**src/rtl/rs_dec_pkg.sv**
```systemverilog
// Shared GF(256) definitions for the C1 Reed-Solomon decoder back end (N=32, t=2).
// Field uses primitive polynomial 0x11D with alpha = 0x02.
package rs_dec_pkg;

    localparam logic [8:0] GF_POLY = 9'h11D;
    localparam int         N       = 32;
    localparam int         POS_W   = 5;

    localparam logic [POS_W-1:0] INV_LAST    = POS_W'(6);
    localparam logic [POS_W-1:0] SEARCH_LAST = POS_W'(N - 1);

    typedef enum logic [1:0] {
        IDLE   = 2'd0,
        INV    = 2'd1,
        SEARCH = 2'd2,
        DONE   = 2'd3
    } state_t;

    function automatic logic [7:0] mul_alpha(input logic [7:0] x);
        return {x[6:0], 1'b0} ^ (x[7] ? GF_POLY[7:0] : 8'h00);
    endfunction

    // Halving: an odd value first has the polynomial folded in so the shift is exact.
    function automatic logic [7:0] mul_alpha_inv(input logic [7:0] x);
        return {1'b0, x[7:1]} ^ (x[0] ? GF_POLY[8:1] : 8'h00);
    endfunction

    function automatic logic [7:0] mul_alpha_inv2(input logic [7:0] x);
        return mul_alpha_inv(mul_alpha_inv(x));
    endfunction

    function automatic logic [7:0] gf_mul(input logic [7:0] a, input logic [7:0] b);
        logic [7:0] acc;
        logic [7:0] sh;
        acc = 8'h00;
        sh  = a;
        for (int i = 0; i < 8; i++) begin
            if (b[i]) acc = acc ^ sh;
            sh = mul_alpha(sh);
        end
        return acc;
    endfunction

endpackage

```
**src/rtl/gf256_mul.sv**
```systemverilog
// Combinational 8x8 multiplier over GF(256), polynomial 0x11D.
module gf256_mul
    import rs_dec_pkg::*;
(
    input  logic [7:0] a,
    input  logic [7:0] b,
    output logic [7:0] p
);

    assign p = gf_mul(a, b);

endmodule

```
**src/rtl/rs_dec_chien_forney.sv**
```systemverilog
// Chien search and Forney magnitude evaluation for the t=2, N=32 C1 Reed-Solomon decoder.
// Takes Lambda/Omega once per codeword and emits one registered pulse per located error.
module rs_dec_chien_forney
    import rs_dec_pkg::*;
(
    input  logic             i_clk,
    input  logic             i_resb,
    input  logic             i_loc_sync,
    input  logic [7:0]       i_gl0,
    input  logic [7:0]       i_gl1,
    input  logic [7:0]       i_gl2,
    input  logic [7:0]       i_gg0,
    input  logic [7:0]       i_gg1,
    output logic             o_err_valid,
    output logic [POS_W-1:0] o_err_pos,
    output logic [7:0]       o_err_val,
    output logic             o_busy,
    output logic             o_done,
    output logic             o_fail,
    output logic             o_overrun
);

    // state  | meaning
    // IDLE   | waiting for i_loc_sync
    // INV    | square-and-multiply producing gl1^-1 (7 cycles)
    // SEARCH | evaluate Lambda at alpha^-j for j = 0..31 (32 cycles)
    // DONE   | report o_done / o_fail, then back to IDLE

    state_t           state;
    state_t           state_nxt;
    logic [POS_W-1:0] cnt;
    logic [7:0]       gl0_q;
    logic [7:0]       gl1_q;
    logic [7:0]       gl2_q;
    logic [7:0]       gg0_q;
    logic [7:0]       r_q;
    logic [7:0]       x_q;
    logic [7:0]       a_q;
    logic [7:0]       b_q;
    logic [7:0]       c_q;
    logic [1:0]       root_cnt;
    logic [1:0]       degree;
    logic             accept;
    logic             hit;
    logic             fail_cond;
    logic [7:0]       sq;
    logic [7:0]       inv_b;
    logic [7:0]       inv_step;
    logic [7:0]       omega_val;
    logic [7:0]       mag_pre;
    logic [7:0]       mag;

    assign accept    = (state == IDLE) && i_loc_sync;
    assign sq        = gf_mul(r_q, r_q);
    // Exponent 254 = 0b1111_1110: six multiply steps, then a final square only.
    assign inv_b     = (cnt == '0) ? 8'h01 : gl1_q;
    assign hit       = (gl0_q ^ a_q ^ b_q) == 8'h00;
    assign omega_val = gg0_q ^ c_q;
    assign degree    = (gl2_q != 8'h00) ? 2'd2 : ((gl1_q != 8'h00) ? 2'd1 : 2'd0);
    assign fail_cond = (root_cnt != degree) || (gl0_q == 8'h00) ||
                       ((gl1_q == 8'h00) && (gl2_q != 8'h00));

    gf256_mul u_inv_mul  (.a(sq),      .b(inv_b),     .p(inv_step));
    gf256_mul u_mag_mul0 (.a(x_q),     .b(omega_val), .p(mag_pre));
    gf256_mul u_mag_mul1 (.a(mag_pre), .b(r_q),       .p(mag));

    always_ff @(posedge i_clk or negedge i_resb) begin
        if (!i_resb) state <= IDLE;
        else         state <= state_nxt;
    end

    always_comb begin
        state_nxt = state;
        case (state)
            IDLE:    if (i_loc_sync) state_nxt = INV;
            INV:     if (cnt == '0)  state_nxt = SEARCH;
            SEARCH:  if (cnt == '0)  state_nxt = DONE;
            DONE:    state_nxt = IDLE;
            default: state_nxt = IDLE;
        endcase
    end

    always_ff @(posedge i_clk or negedge i_resb) begin
        if (!i_resb) begin
            cnt         <= '0;
            gl0_q       <= '0;
            gl1_q       <= '0;
            gl2_q       <= '0;
            gg0_q       <= '0;
            r_q         <= '0;
            x_q         <= '0;
            a_q         <= '0;
            b_q         <= '0;
            c_q         <= '0;
            root_cnt    <= '0;
            o_err_valid <= 1'b0;
            o_err_pos   <= '0;
            o_err_val   <= '0;
            o_busy      <= 1'b0;
            o_done      <= 1'b0;
            o_fail      <= 1'b0;
            o_overrun   <= 1'b0;
        end else begin
            o_err_valid <= 1'b0;
            o_done      <= 1'b0;
            o_fail      <= 1'b0;
            o_overrun   <= i_loc_sync && (state != IDLE);

            if (accept)      o_busy <= 1'b1;
            else if (o_done) o_busy <= 1'b0;

            case (state)
                IDLE: begin
                    if (i_loc_sync) begin
                        gl0_q    <= i_gl0;
                        gl1_q    <= i_gl1;
                        gl2_q    <= i_gl2;
                        gg0_q    <= i_gg0;
                        r_q      <= i_gl1;
                        x_q      <= 8'h01;
                        a_q      <= i_gl1;
                        b_q      <= i_gl2;
                        c_q      <= i_gg1;
                        root_cnt <= '0;
                        cnt      <= INV_LAST;
                    end
                end
                INV: begin
                    r_q <= inv_step;
                    cnt <= (cnt == '0) ? SEARCH_LAST : cnt - POS_W'(1);
                end
                SEARCH: begin
                    x_q <= mul_alpha(x_q);
                    a_q <= mul_alpha_inv(a_q);
                    b_q <= mul_alpha_inv2(b_q);
                    c_q <= mul_alpha_inv(c_q);
                    cnt <= cnt - POS_W'(1);
                    if (hit) begin
                        o_err_valid <= 1'b1;
                        o_err_pos   <= ~cnt;
                        o_err_val   <= mag;
                        if (root_cnt != 2'd3) root_cnt <= root_cnt + 2'd1;
                    end
                end
                DONE: begin
                    o_done <= 1'b1;
                    o_fail <= fail_cond;
                end
                default: ;
            endcase
        end
    end

endmodule

```
**config.mk**
```make
export PLATFORM = asap7
export DESIGN_NAME = rs_dec_chien_forney
export DESIGN_NICKNAME = d
export VERILOG_FILES = /design/src/rtl/rs_dec_pkg.sv /design/src/rtl/gf256_mul.sv /design/src/rtl/rs_dec_chien_forney.sv
export SDC_FILE = /design/constraint.sdc
export NUM_CORES = 1
export LEC_CHECK = 0
export BUFFER_PORTS_ARGS = -buffer_cell BUFx2_ASAP7_75t_R
export CORE_UTILIZATION = 44
export CORNER = BC
export DETAILED_ROUTE_END_ITERATION = 6
export SYNTH_ARGS = -nofsm -noshare
export SYNTH_HDL_FRONTEND = slang
export SYNTH_SLANG_ARGS = --single-unit
```
**constraint.sdc**
```tcl
# times in ps, capacitances in fF
create_clock -name i_clk -period 531 [get_ports i_clk]
set_input_delay 53.1 -clock i_clk [delete_from_list [all_inputs] [get_ports i_clk]]
set_output_delay 53.1 -clock i_clk [all_outputs]
set_load 5 [all_outputs]
```
==> results.yml, run 1 <==
run_status:
  status: "complete, no violations"
synth:
  ys_warn_count: 1
  synth_top_area_share_pct: 23.3
  yosysMostFrequentCell: "XNOR2x2"
  synth_seq_area_share_pct: 23.3
  synth_common_cells: "178 x XNOR2x2, 115 x AO21x1, 99 x DFFASRHQNx1"
  synthArstFlopShare_pct: 100
  synthTopCellsByArea: "DFFASRHQNx1 23%, XNOR2x2 18%, OA211x2 7.0%"
  syn_avg_cell_area_um2: 0.137
  postSynthCellCount: 1175
  ys.flop_type: "DFFASRHQNx1"
  yosys.area.top_type: "DFFASRHQNx1"
  ys_seq_elements: 99
  yosysUniqueCellTypes: 38
  netlist_area_um2: 161
clocking:
  path_clk_slew_ps: 25
  clock_sinks: 99
  post_cts_resized: 0
  cts_setup_buffers: 0
  hold_buffers: 0
  cts-root-buf: "BUFx4"
  cts_max_level: 3
  clockBufferDepth: 2
  cts_buffers: 9
  worstSkewPairLatency_ps: 54
  cts_tree: "done"
critical_path:
  r2r_cells: 12
  cp.arrival_ps: 499
  crit_type: "flip-flop to flip-flop"
  setup.worst_path.start: "x_q[7]"
  critPathMaxFanout: 13
  end_kind: "flip-flop"
  regToRegSetupSlack_ps: 72
  timing.critical_path.cells: "XOR2x2, XNOR2x2, AO211x2, OA211x2, OR3x1, OA211x2, AO211x2, AO21x1, XNOR2x1, XOR2x2, OR5x1, AND5x1"
  r2r_start: "x_q[7]"
  crit_path_top_delay_cell: "DFFASRHQNx1"
  worstPathRequired_ps: 571
  rr_endpoint: "o_err_val[4]"
  endpoint: "o_err_val[4]"
  start_kind: "flip-flop"
  critPathMaxStageDelay_ps: 81
hold_path:
  holdCritPathClass: "input port to flip-flop"
finish:
  diodes: 0
  nets: 1325
  drive_gt1_share_pct: 43.4
  fill_cells: 1932
  syn2layout_area_growth_pct: 6.41
floorplan:
  num_io_pins: 61
  die_area_um2: 447
  die_w_um: 21.1
  die-height_um: 21.1
  core_um2: 361
  fp-row-count: 70
  initial_utilization_pct: 44.7
timing:
  max_slew_margin_pct: 39.9
  fin_setup_tns_ps: 0
  hold_violations: 0
  slew_viol_final: 0
  post-route-period-util_pct: 86.5
  fmax_ghz: 2.18
  setup_viol: 0
  rsz0062_at_grt: "false"
  post-route-min-period_ps: 459
  skew_ps: 4.48
  worst_pin_slew_ps: 192
job:
  drv_cap: 0
placement:
  gp_congestion: 0.562
  numPortBuffers: 60
  dp_hpwl_um: 2700
drt:
  wirelength_um: 3640
  vias: 11500
  ant_nets: 0
  vias_per_cell: 8.05
  wl_per_cell_um: 2.55
  drt_iter0_drc: 260
  dr.pass1.iters: 4
  drc: 0
grt:
  grt_pass1_wl_um: 5590
  gr-total-overflow: 0
  grt_max_degree: 61
  grtUsageTotal_pct: 9.71
  grt_pass1_vias: 10100
[registers in the layout, indices dropped and copies added (netlist names), 8 cells and up]
| signal | flops |
|---|---|
| a_q | 8 |
| b_q | 8 |
| c_q | 8 |
| gg0_q | 8 |
| gl0_q | 8 |
| gl1_q | 8 |
| gl2_q | 8 |
| o_err_val | 8 |
| r_q | 8 |
| x_q | 8 |
[final cells by class]
class	count	area, um^2	share of cell area, %
clock inverters	6	1.11	0.645
multi-input cells	943	116	67.3
inverters	58	2.54	1.48
well taps	140	4.08	2.38
repair buffers	72	5.48	3.19
flip-flops and latches	99	37.5	21.9
tie cells	99	4.33	2.52
clock buffers	10	1.09	0.637
[worst min-delay path by stage]
stage | from | depth (start not counted) | end
after CTS | i_gl0[2] | 2 | gl0_q[2]
after detailed placement | b_q[7] | 1 | b_q[5]
after global placement | b_q[6] | 1 | b_q[4]
after floorplan | i_resb | 0 | a_q[0]
after global routing | i_gl0[5] | 2 | gl0_q[5]
final | i_gl0[2] | 2 | gl0_q[2]
[per-layer routing]
layer | part of all wire [%] | vias to the layer above | routed length [um] | GRT usage [%]
M7 | 0 | - | 0 | 0
M6 | 0 | 0 | 0 | 0
M5 | 1.4 | 0 | 52 | 1.47
M4 | 7.0 | 43 | 253 | 2.00
M3 | 49 | 554 | 1800 | 19.3
M2 | 42 | 6588 | 1540 | 24.4
M1 | - | 4308 | - | -
[layout by cell type, fill, tap and decap left out, types with 37 or more instances in the layout]
cell,netlist,routed
XNOR2x2,178,178
AO21x1,115,115
DFFASRHQNx1,99,99
TIEHIx1,1,99
OA211x2,97,97
OR3x1,75,75
BUFx2,63,60
INVx1,58,58
NAND2x1,54,54
NOR2x1,51,51
XOR2x2,46,46
AO211x2,40,40
OA21x2,39,39
AND2x2,37,37
[cell families (layout without fill, tap and decap cells)]
group	Yosys count	count (layout)	share of synthesized area, %
compound gates	402	402	30.9
xor+xnor	231	231	23.0
buf+inv	132	146	5.12
flops	99	99	23.3
other cells	1	99	0.0271
simple gates	310	310	17.7
[critical path, delay by kind of cell (launching register included)]
kind | cells | cell delay [ps]
AO/OA/AOI/OAI | 5 | 141
flip-flops | 1 | 81
XOR/XNOR | 4 | 131
AND/OR/NAND/NOR | 3 | 86
[stage by stage]
step | util (%) | std cells | hold WS (ps) | worst slack [ps] | area [um^2]
after CTS | 47.5 | 1427 | 5.26 | 76.7 | 172
after floorplan | - | 1273 | 36.2 | 128 | 166
after global routing | 47.5 | 1427 | 3.76 | 62.5 | 172
final | 47.5 | 1427 | 8.91 | 71.9 | 172
after detailed placement | 46.9 | 1411 | 43.6 | 80.5 | 169
after global placement | 46.9 | 1411 | 43.2 | 84.5 | 169
Power of run 1 is not shown: default switching activity piles up to over one toggle a cycle in this logic, so the estimate is an artifact.
==> inputs of run 2 (changes only) <==
==> constraint.sdc (replaced) <==
# times in ps, capacitances in fF
create_clock -name i_clk -period 531 [get_ports i_clk]
set_input_delay 106.2 -clock i_clk [delete_from_list [all_inputs] [get_ports i_clk]]
set_output_delay 106.2 -clock i_clk [all_outputs]
set_load 5 [all_outputs]
==> results.yml, run 2 (same netlist as run 1, synthesis figures left out) <==
run_status:
  status: "complete, no violations"
finish:
  fin_area_um2: 171
  diodes: 0
  utilization_pct: 47.4
  final_common_cell: "XNOR2x2"
  nets: 1324
  drive_gt1_share_pct: 43.3
  final_cell_mix: "178 x XNOR2x2, 115 x AO21x1, 99 x DFFASRHQNx1, 99 x TIEHIx1, 97 x OA211x2"
  syn2layout_area_growth_pct: 6.23
grt:
  grtUsageTotal_pct: 9.75
  grt_max_degree: 100
  gr-total-overflow: 0
  grt_pass1_vias: 10100
  grt_pass1_wl_um: 5610
placement:
  placed_cell_area_um2: 169
  gp_congestion: 0.576
  place_ws_ps: 80.0
  numPortBuffers: 60
  dp_hpwl_um: 2680
drt:
  wirelength_um: 3650
  wl_per_cell_um: 2.56
  drt_iter0_drc: 273
  dr.pass1.iters: 3
  vias_per_cell: 8.04
  drc: 0
  ant_nets: 0
  vias: 11500
critical_path:
  timing.critical_path.cells: "XOR2x2, XNOR2x2, AO211x2, OA211x2, OR3x1, OA211x2, AO211x2, AO21x1, XNOR2x1, XOR2x2, OR5x1, AND5x1"
  cp_top_family: "compound AO/OA/AOI/OAI gates"
  worst-path-buf-inv: 0
  critPathMaxFanout: 13
  worstPathRequired_ps: 570
  critPathMaxStageDelay_ps: 83
  crit_type: "flip-flop to flip-flop"
  start_kind: "flip-flop"
  crit_path_top_delay_cell: "DFFASRHQNx1"
  end_kind: "flip-flop"
  cp.arrival_ps: 498
floorplan:
  core_um2: 361
  initial_utilization_pct: 44.7
  die_area_um2: 447
  fp-row-count: 70
  die-height_um: 21.1
  num_io_pins: 61
  die_w_um: 21.1
clocking:
  cts_buffers: 9
  cts_tree: "done"
  cts-root-buf: "BUFx4"
  post_cts_resized: 0
  worstSkewPairLatency_ps: 54
  hold_buffers: 0
  cts_max_level: 3
  cts_setup_buffers: 0
  clockBufferDepth: 2
  path_clk_slew_ps: 26
  clock_sinks: 99
timing:
  setup_viol: 0
  post-route-min-period_ps: 459
  fmax_ghz: 2.18
  hold_violations: 0
  post-route-period-util_pct: 86.5
  max_slew_margin_pct: 10.5
  fin_setup_tns_ps: 0
  worst_pin_slew_ps: 286
  skew_ps: 5.70
  rsz0062_at_grt: "false"
  slew_viol_final: 0
  finalWorstSetupSlack_ps: 71.7
job:
  drv_cap: 0
hold_path:
  holdCritPathClass: "flip-flop to flip-flop"
==> run 2: cell types whose count changed in the layout (fill, tap and decap cells not counted), sizes merged <==
cell / delta
INV: -1
BUF: -1
==> run 2: area by class of cell <==
class | instances | area [um^2]
fill | 1957 | 190
clock inverter | 5 | 0.919
clock buffer | 10 | 1.09
inverter | 58 | 2.54
timing repair buffer | 71 | 5.39
tie | 99 | 4.33
tap | 140 | 4.08
sequential | 99 | 37.5
multi-input combinational | 943 | 116
==> run 2: final timing paths <==
path                        start           end  slack, ps  cells past startpoint
setup / recovery           x_q[7]  o_err_val[4]         72                     12
hold / removal             b_q[7]        b_q[5]         41                      1
setup reg to reg           x_q[7]  o_err_val[4]         72                     12
hold reg to reg            b_q[7]        b_q[5]         41                      1
max in group asynchronous  i_resb  o_err_val[3]        382                      2
min in group asynchronous  i_resb   o_err_valid         53                      2
==> run 2: layer usage <==
metal | routed length (um) | vias up | global-route usage [%] | part of all wire, %
M6 | 0 | 0 | 0 | 0
M3 | 1790 | 538 | 19.4 | 49
M7 | 0 | - | 0 | 0
M2 | 1560 | 6572 | 24.5 | 43
M5 | 60 | 0 | 1.70 | 1.6
M4 | 234 | 47 | 1.76 | 6.4
M1 | - | 4305 | - | -
==> run 2: through the flow <==
| step | cells | hold WS, ps |
|---|---|---|
| 3_3_place_gp | 1410 | 43.6 |
| 2_1_floorplan | 1273 | 41.2 |
| 3_5_place_dp | 1410 | 43.4 |
| 5_1_grt | 1425 | 44.5 |
| 6_report | 1425 | 41.0 |
| 4_1_cts | 1425 | 43.5 |
Power of run 2 is left out for the same reason.
==> inputs of run 3 (changes only) <==
SLEW_MARGIN = 10   (was unset)
clock period = 565 ps   (was 531 ps; I/O delays follow)
==> results.yml, run 3 (same netlist as run 1, synthesis figures left out) <==
run_status:
  status: "complete, no violations"
timing:
  whs_ps: 42.5
  fin_setup_tns_ps: 0
  hold_violations: 0
  fmax_ghz: 2.14
  max_slew_margin_pct: 22.7
  setup_viol: 0
  post-route-period-util_pct: 82.6
  skew_ps: 5.70
  post-route-min-period_ps: 466
  slew_viol_final: 0
  rsz0062_at_grt: "false"
  worst_pin_slew_ps: 247
critical_path:
  worst_path_most_repeated_cell: "OA211x2"
  r2r_start: "x_q[6]"
  setup.worst_path.start: "x_q[6]"
  crit_type: "flip-flop to flip-flop"
  end_kind: "flip-flop"
  critPathMaxFanout: 15
  crit_path_top_delay_cell: "DFFASRHQNx1"
  timing.critical_path.cells: "XNOR2x2, XOR2x2, OA211x2, OA211x2, OR3x1, OA211x2, AO211x2, AO21x1, XNOR2x1, XOR2x2, OR5x1, AND5x1"
  start_kind: "flip-flop"
  worstPathRequired_ps: 604
  cp.arrival_ps: 505
  worst-path-buf-inv: 0
  critPathMaxStageDelay_ps: 85
  cp_top_family: "compound AO/OA/AOI/OAI gates"
placement:
  numPortBuffers: 60
  gp_congestion: 0.571
  dp_hpwl_um: 2700
  dp.cells: 1407
floorplan:
  die_area_um2: 447
  die_w_um: 21.1
  core_um2: 361
  fp-row-count: 70
  num_io_pins: 61
  initial_utilization_pct: 44.7
  die-height_um: 21.1
grt:
  gr-total-overflow: 0
  grtUsageTotal_pct: 9.59
  grt_pass1_wl_um: 5510
  grt_max_degree: 65
  grt_pass1_vias: 10000
finish:
  seq_area_um2: 37.5
  final_cells: 1422
  multi_input_area_um2: 116
  fill_cells: 1872
  final_cell_mix: "178 x XNOR2x2, 115 x AO21x1, 99 x DFFASRHQNx1, 99 x TIEHIx1, 97 x OA211x2"
  nets: 1321
  drive_gt1_share_pct: 43.2
  final_common_cell: "XNOR2x2"
  syn2layout_area_growth_pct: 6.07
  diodes: 0
clocking:
  cts_setup_buffers: 0
  cts_buffers: 9
  hold_buffers: 0
  cts-root-buf: "BUFx4"
  cts_max_level: 3
  worstSkewPairLatency_ps: 54
  clock_sinks: 99
  path_clk_slew_ps: 25
  cts_tree: "done"
  post_cts_resized: 0
  clockBufferDepth: 2
drt:
  m4RoutedLength_um: 255
  vias: 11400
  wl_m3_um: 1800
  wl_m2_um: 1540
  ant_nets: 0
  wl_per_cell_um: 2.56
  vias_per_cell: 8.05
  dr.pass1.iters: 4
  drt_iter0_drc: 230
  wirelength_um: 3640
  drc: 0
job:
  drv_cap: 0
hold_path:
  holdCritPathClass: "flip-flop to flip-flop"
  worstHoldStart: "b_q[7]"
run 3: worst paths after layout:
| path | endpoint | slack (ps) | depth (start not counted) |
|---|---|---|---|
| max | o_err_val[4] | 99 | 12 |
| min | b_q[5] | 42 | 1 |
| max reg2reg | o_err_val[4] | 99 | 12 |
| min reg2reg | b_q[5] | 42 | 1 |
| max in group asynchronous | cnt[0] | 358 | 2 |
| min in group asynchronous | o_err_valid | 87 | 1 |
run 3: worst register-to-register path, stage by stage (launching register included):
cell         delay (ps)
DFFASRHQNx1          85
XNOR2x2              50
XOR2x2               35
OA211x2              31
OA211x2              29
OR3x1                45
OA211x2              46
AO211x2              25
AO21x1               21
XNOR2x1              20
XOR2x2               27
OR5x1                15
AND5x1               26
run 3: area by class of cell:
class                           instances  area share (%)
Timing Repair Buffer                   68            3.00
Clock inverter                          5           0.537
Sequential cell                        99            21.9
Inverter                               58            1.48
Tap cell                              140            2.39
Multi-Input combinational cell        943            67.5
Clock buffer                           10           0.639
Tie cell                               99            2.53
run 3: per-layer routing:
layer | part of all wire (%) | GRT usage, %
M5 | 1.4 | 1.64
M3 | 49 | 19.3
M6 | 0 | 0
M4 | 7.0 | 1.80
M7 | 0 | 0
M2 | 42 | 23.8
run 3: per-stage QoR:
step,area (um^2),utilization (%),setup slack (ps)
4_1_cts,171,47.4,101
3_5_place_dp,169,46.8,106
3_3_place_gp,169,46.8,110
6_report,171,47.4,98.6
5_1_grt,171,47.4,85.8
2_1_floorplan,166,-,162
Power of run 3 is left out for the same reason.
